File: config.mk
export PLATFORM = asap7
export DESIGN_NAME = instr_encoder_fifo
export DESIGN_NICKNAME = d
export VERILOG_FILES = /design/src/rtl/instr_encoder_fifo.sv
export SDC_FILE = /design/constraint.sdc
export NUM_CORES = 1
export LEC_CHECK = 0
export ABC_AREA = 1
export BUFFER_PORTS_ARGS = -buffer_cell BUFx4_ASAP7_75t_R
export CORE_UTILIZATION = 53
export CORNER = BC
export DETAILED_ROUTE_END_ITERATION = 10
export PLACE_DENSITY = 0.89
export SLEW_MARGIN = 20
export SYNTH_ARGS = -nofsm -noshare
export SYNTH_HDL_FRONTEND = slang
export SYNTH_SLANG_ARGS = --single-unit
File: constraint.sdc
# times in ps, capacitances in fF
create_clock -name clk -period 218 [get_ports clk]
set_clock_uncertainty 5 [all_clocks]
set_input_delay 21.8 -clock clk [delete_from_list [all_inputs] [get_ports clk]]
set_output_delay 21.8 -clock clk [all_outputs]
set_load 1 [all_outputs]
File: src/rtl/instr_encoder_fifo.sv
`default_nettype none
// ============================================================================
// Module      : instr_encoder_fifo
// Description : Issue side of the vector-processor instruction path. Encodes
//               one-hot operation requests plus an operand field into 16-bit
//               instructions ({opcode, operand}) and buffers them in a small
//               FIFO. Buffered instructions go to fetch/decode through a
//               valid/ready handshake. Malformed (non-one-hot) requests are
//               rejected, flagged with a one-cycle pulse and counted.
//
// Ports       : clk          - single clock, all state on the rising edge
//               rst          - synchronous active-high reset
//               req_onehot   - VADD,VDOT,SMUL,SST,VLD,VST,SLL,SLH,J,NOP (9..0)
//               req_operand  - operand field, placed in instr[OPW-1:0]
//               req_valid    - request present
//               req_ready    - block can accept (= not full)
//               out_instr    - head instruction, {4'b1111,0} while empty
//               out_valid    - FIFO not empty
//               out_ready    - consumer takes head when out_valid is high
//               err_pulse    - registered pulse for a rejected request
//               err_count    - rejected-request counter, saturates at 255
//               level        - current occupancy, 0..DEPTH
//
// Revision    : 1.0 - initial release
// ============================================================================
module instr_encoder_fifo #(
    parameter int DEPTH    = 4,
    parameter int OPW      = 12,
    parameter int DROP_NOP = 0
) (
    input  logic                       clk,
    input  logic                       rst,
    input  logic [9:0]                 req_onehot,
    input  logic [OPW-1:0]             req_operand,
    input  logic                       req_valid,
    output logic                       req_ready,
    output logic [OPW+3:0]             out_instr,
    output logic                       out_valid,
    input  logic                       out_ready,
    output logic                       err_pulse,
    output logic [7:0]                 err_count,
    output logic [$clog2(DEPTH):0]     level
);

    localparam int AW = $clog2(DEPTH);
    localparam int LW = AW + 1;
    localparam int IW = OPW + 4;

    localparam logic [LW-1:0] c_full_level = LW'(DEPTH);
    localparam logic [IW-1:0] c_idle_instr = {4'b1111, {OPW{1'b0}}};
    localparam logic [3:0]    c_op_nop     = 4'b1111;

    logic [IW-1:0] r_mem [DEPTH];
    logic [AW-1:0] r_wr_ptr;
    logic [AW-1:0] r_rd_ptr;
    logic [LW-1:0] r_level;
    logic          r_err_pulse;
    logic [7:0]    r_err_count;

    logic [3:0]    w_opcode;
    logic          w_code_ok;
    logic          w_full;
    logic          w_empty;
    logic          w_accept;
    logic          w_push;
    logic          w_pop;
    logic          w_reject;
    logic          w_nop_drop;

    // Encoder: the case enumerates every legal one-hot pattern, so anything
    // falling through to the default (zero bits or several bits) is malformed.
    always_comb begin
        w_opcode  = c_op_nop;
        w_code_ok = 1'b1;
        case (req_onehot)
            10'b10_0000_0000: w_opcode = 4'b0000;  // VADD
            10'b01_0000_0000: w_opcode = 4'b0001;  // VDOT
            10'b00_1000_0000: w_opcode = 4'b0010;  // SMUL
            10'b00_0100_0000: w_opcode = 4'b0011;  // SST
            10'b00_0010_0000: w_opcode = 4'b0100;  // VLD
            10'b00_0001_0000: w_opcode = 4'b0101;  // VST
            10'b00_0000_1000: w_opcode = 4'b0110;  // SLL
            10'b00_0000_0100: w_opcode = 4'b0111;  // SLH
            10'b00_0000_0010: w_opcode = 4'b1000;  // J
            10'b00_0000_0001: w_opcode = c_op_nop; // NOP
            default: begin
                w_opcode  = c_op_nop;
                w_code_ok = 1'b0;
            end
        endcase
    end

    assign w_full     = (r_level == c_full_level);
    assign w_empty    = (r_level == '0);
    assign w_accept   = req_valid && !w_full;
    assign w_nop_drop = (DROP_NOP != 0) && (req_onehot == 10'b00_0000_0001);
    assign w_push     = w_accept && w_code_ok && !w_nop_drop;
    assign w_reject   = w_accept && !w_code_ok;
    // Popping while empty is impossible since out_valid is low then.
    assign w_pop      = !w_empty && out_ready;

    // Storage needs no reset: entries are only visible between the write and
    // pointer bookkeeping, which is itself reset.
    always_ff @(posedge clk) begin
        if (w_push) begin
            r_mem[r_wr_ptr] <= {w_opcode, req_operand};
        end
    end

    // Pointers wrap naturally because DEPTH is a power of two.
    always_ff @(posedge clk) begin
        if (rst) begin
            r_wr_ptr <= '0;
            r_rd_ptr <= '0;
            r_level  <= '0;
        end else begin
            if (w_push) begin
                r_wr_ptr <= r_wr_ptr + 1'b1;
            end
            if (w_pop) begin
                r_rd_ptr <= r_rd_ptr + 1'b1;
            end
            case ({w_push, w_pop})
                2'b10:   r_level <= r_level + 1'b1;
                2'b01:   r_level <= r_level - 1'b1;
                default: r_level <= r_level;
            endcase
        end
    end

    always_ff @(posedge clk) begin
        if (rst) begin
            r_err_pulse <= 1'b0;
            r_err_count <= '0;
        end else begin
            r_err_pulse <= w_reject;
            if (w_reject && (r_err_count != 8'hFF)) begin
                r_err_count <= r_err_count + 1'b1;
            end
        end
    end

    // The head slot is never the write target while data is present, so the
    // presented instruction stays stable under back-pressure.
    assign out_instr = w_empty ? c_idle_instr : r_mem[r_rd_ptr];
    assign out_valid = !w_empty;
    assign req_ready = !w_full;
    assign err_pulse = r_err_pulse;
    assign err_count = r_err_count;
    assign level     = r_level;

endmodule
`default_nettype wire

# Word-level counts from Yosys, hierarchy flattened
# Memories as Yosys holds them, arrays and structs flattened. A register that Yosys moved wholly into a read port is not among the register bits.
# Index checks and enable logic that the tools add are counted.
# classes
addsub	5
eq_ne	14
muxes	8
reduce_logical	11
# ops
operator	n
$pmux W4 S9	1
$mux W16	1
$eq A10 B1 Y1 const B	1
$eq A10 B10 Y1 const B	1
$eq A10 B2 Y1 const B	1
$eq A10 B3 Y1 const B	1
$eq A10 B4 Y1 const B	1
$eq A10 B5 Y1 const B	1
$eq A10 B6 Y1 const B	1
$eq A10 B7 Y1 const B	1
$eq A10 B8 Y1 const B	1
$eq A10 B9 Y1 const B	1
$reduce_or A10 Y1	1
$add A8 B1 Y8 const B	1
$ne A8 B8 Y1 const B	1
$pmux W3 S2	1
$logic_and A1 B1 Y1	5
$add A2 B1 Y2 const B	2
$mux W2	2
$add A3 B1 Y3 const B	1
$eq A3 B3 Y1 const B	1
$logic_not A1 Y1	3
$logic_not A3 Y1	1
$mux W1	3
4 further kinds	4
# totals
ff_bits	16
mem_bits_rw	64
in_bits	26
output_inout_bits	30
elab_cells	44
memories	1
# mem_list
memory	words	word_bits	read_ports	rd_ports_with_merged_regs	write_ports	line_no	source
r_mem	4	16	1	1	1	53	logic [IW-1:0] r_mem [DEPTH];

# Longest topological paths before layout
# logic_depth
word_depth	6
ltp_mapped	12

# Worst setup path before layout
# No wires, ideal clock.
# synth_path
kind	register to register
from	register r_level[1], in the netlist level[1]
to	memory r_mem[3][10] in the netlist's numbering
setup_time_ps	7.0
arrival_time_ps	226.8
slack_ps	-20.9
path_stages_with_launch	11
path_buffers	1
path_cell_list	DFFHQNx1 -> AND2x2 -> NAND2x1 -> AND2x2 -> INVx1 -> AOI21x1 -> NAND2x2 -> NOR2x2 -> BUFx12f -> NOR2x2 -> AO21x2
# synth_between
elab_chain_len	6
# synth_lines
item	line_no	source
start: declaration	56	logic [LW-1:0] r_level;
start signal: assignment	124	2'b10: r_level <= r_level + 1'b1;
start signal: assignment	125	2'b01: r_level <= r_level - 1'b1;
start signal: assignment	126	default: r_level <= r_level;
$eq A3 B3 Y1	93	assign w_full = (r_level == c_full_level);
$logic_not A1 Y1	n/a	
net req_ready	36	output logic req_ready,
$logic_and A1 B1 Y1	95	assign w_accept = req_valid && !w_full;
$logic_and A1 B1 Y1	97	assign w_push = w_accept && w_code_ok && !w_nop_drop;
$mux W1	105	if (w_push) begin
$mux W1 (not written as such)	106	r_mem[r_wr_ptr] <= {w_opcode, req_operand};
end: declaration	53	
# The timed path passes the listed nets, and every way through them passes these cells.

==> run metrics <==
worst hold endpoint=err_count[5]; DIE HEIGHT=12.7 um; RSZ-0062 raised after global routing=yes; core area=113 um^2; CTS root buffer=BUFx4; first-pass GRT wire length=1910 um; WS Path Type=reg -> out; Syn Area/Cell=0.130 um^2; largest net degree at the start of global routing=33; Worst Slack Setup Final=-1.72 ps; part of the Yosys area used for sequential elements=0.392; warnings from Yosys=1; share of the synthesized area in the top cell type=0.392; Worst Hold Class=in -> reg; die width=12.7 um; register area=23.9 um^2; H-tree depth=3; Wirelength per Cell=1.69 um; Tcrit/Tclk final=1.01; CTS tree=done; FP Rows=39; max-slew violations=0; area grow syn2layout=27.9%; NumNets Final=628; CTS buffer count=9; fill count=508; FF-to-FF setup slack=2 ps; Crit. End Element=output port; Setup TNS=-2.54 ps; Final Hold Fails=0; diode count=0; Pleak=55.3 nW; Finish-stage setup viols=4; Overall Power=2.09 mW; Clock Path Buffers=2; Multi-input gate area=33.8 um^2; Mapped Area=61.0 um^2; Top Ports=56; Slew @ Worst Pin=68.8 ps; startpoint types=flop; via/cell ratio=6.47; Finished Layout Cells=685; DR iter-0 viols=29; placed cell count=625; Initial Util=0.542; DRC=0; dpl hpwl=789 um; number of port buffers=55; clock slew at reported path FFs=19 ps; status=finished with violations; Max-Cap Viols=0; hold path depth=4; most used cells in the layout excluding fill and tap cells=AO21x1, DFFHQNx1, NOR2x1; Routed WL=1160 um; Sinks on Clock Net=82; Max VDD drop=12,900 uV; fmax=4.55 GHz; Routed Antenna Nets=0; commonest non-fill, non-tap cell in the layout=AO21x1; FF+latch count, synth=82; Reg2Reg Depth=10; GR Overflow Total=0; global placement routability congestion=0.540; full die area=162 um^2; CP required=191 ps; RR Startpoint=level[0]; post-route minimum period=220 ps; biggest area consumer among synthesized cells=DFFHQNx1; worst hold path startpoint=rst; Mapped Cells=471; layout cell share with drive strength beyond 1=0.430; Slew headroom=0.785; Critical Path Fanout Max=28; vias in the first global route=4,390; WP data arrival=193 ps; Worst-Skew Late Latency=48 ps; First-pass DRT Iterations=4; Mapped Nets=497; Vias=4,433; total track usage=0.0874; failing checks=negative setup slack; FF-to-FF End=r_mem[3][9]; power density over the cells=26,800 mW/mm^2; Yosys cell types=29; top post-synthesis cells by area=DFFHQNx1, AO21x1, NOR2x1, NOR2x2, OA21x2
## power breakdown
| part | total, mW | internal (mW) | leakage, nW | switching, mW |
|---|---|---|---|---|
| sequential | 0.700 | 0.660 | 11.1 | 0.0391 |
| clock | 0.444 | 0.237 | 1.87 | 0.207 |
| combinational | 0.951 | 0.520 | 42.4 | 0.431 |
| total | 2.09 | 1.42 | 55.3 | 0.678 |
## final cells by class
type / count / share of cell area
inverters: 35 / 0.0215
well taps: 78 / 0.0291
clock inverters: 3 / 0.00635
repair buffers: 144 / 0.179
flip-flops and latches: 82 / 0.307
multi-input cells: 330 / 0.433
clock buffers: 13 / 0.0243
## cells by family after synthesis
kind of cell	synth area share
DFF	0.392
and+or+nand+nor	0.272
xor gates and xnor gates	0.0184
buffers and inverters	0.0614
AOI/OAI and AO/OA	0.257
## registers in the layout, indices dropped and copies added, names as in the netlist, named ones only
register   count
r_rd_ptr       2
r_wr_ptr       2
err_pulse      1
r_mem         64
level          3
err_count      8
## cells in the mapped netlist, drive strengths merged
| master | n |
|---|---|
| OA21 | 22 |
| XOR2 | 5 |
| AO21 | 119 |
| AND2 | 13 |
| INV | 35 |
| OR4 | 2 |
| XNOR2 | 2 |
| NAND3 | 4 |
| AO221 | 1 |
| OAI21 | 6 |
| OR2 | 1 |
| NOR3 | 5 |
| NAND2 | 25 |
| NOR2 | 94 |
| AOI211 | 1 |
| AND3 | 15 |
| AOI21 | 15 |
| DFFHQN | 82 |
| BUF | 24 |
## worst max-delay path: stages (launching register included)
cell and delay (ps):
DFFHQNx1 46, BUFx6f 22, AO21x1 22, AO21x1 17
AOI21x1 9, BUFx4 18
## routing by layer
layer  routed length, um  GRT usage
M2                   435      0.184
M4                    90     0.0276
M5                    30     0.0229
M3                   599      0.189
M6                     0          0
M7                     0          0
## through the flow
stage	utilization	area (um^2)	worst slack [ps]	hold slack, ps
2_1_floorplan	-	61.5	-15.0	11.5
3_3_place_gp	0.633	71.3	-20.7	32.7
3_5_place_dp	0.633	71.3	-27.1	33.2
4_1_cts	0.681	76.6	-2.18	0.246
5_1_grt	0.693	78.1	-5.96	1.06
6_report	0.693	78.1	-1.72	2.29
## worst max-delay path by stage
stage / start / endpoint / cells past startpoint
detailed placement: req_onehot[6] / r_mem[3][12] / 13
CTS: flop / out_instr[0] / 6
finish: flop / out_instr[2] / 5
global placement: req_onehot[6] / r_mem[3][12] / 13
floorplan: req_onehot[4] / r_mem[3][10] / 12
global route: flop / out_instr[2] / 5
## timing repair
| item | 4_1_cts | 5_1_grt |
|---|---|---|
| gates resized for setup | 13 | 29 |
| cloned | 1 | 2 |
| pin swaps | 0 | 8 |
| endpoints found under the setup margin | 17 | 21 |
| hold buffers | 35 | 1 |
| setup buffers | 0 | 5 |
| hold endpoints to repair | 54 | 1 |
Power figures use the tool's default switching activity.
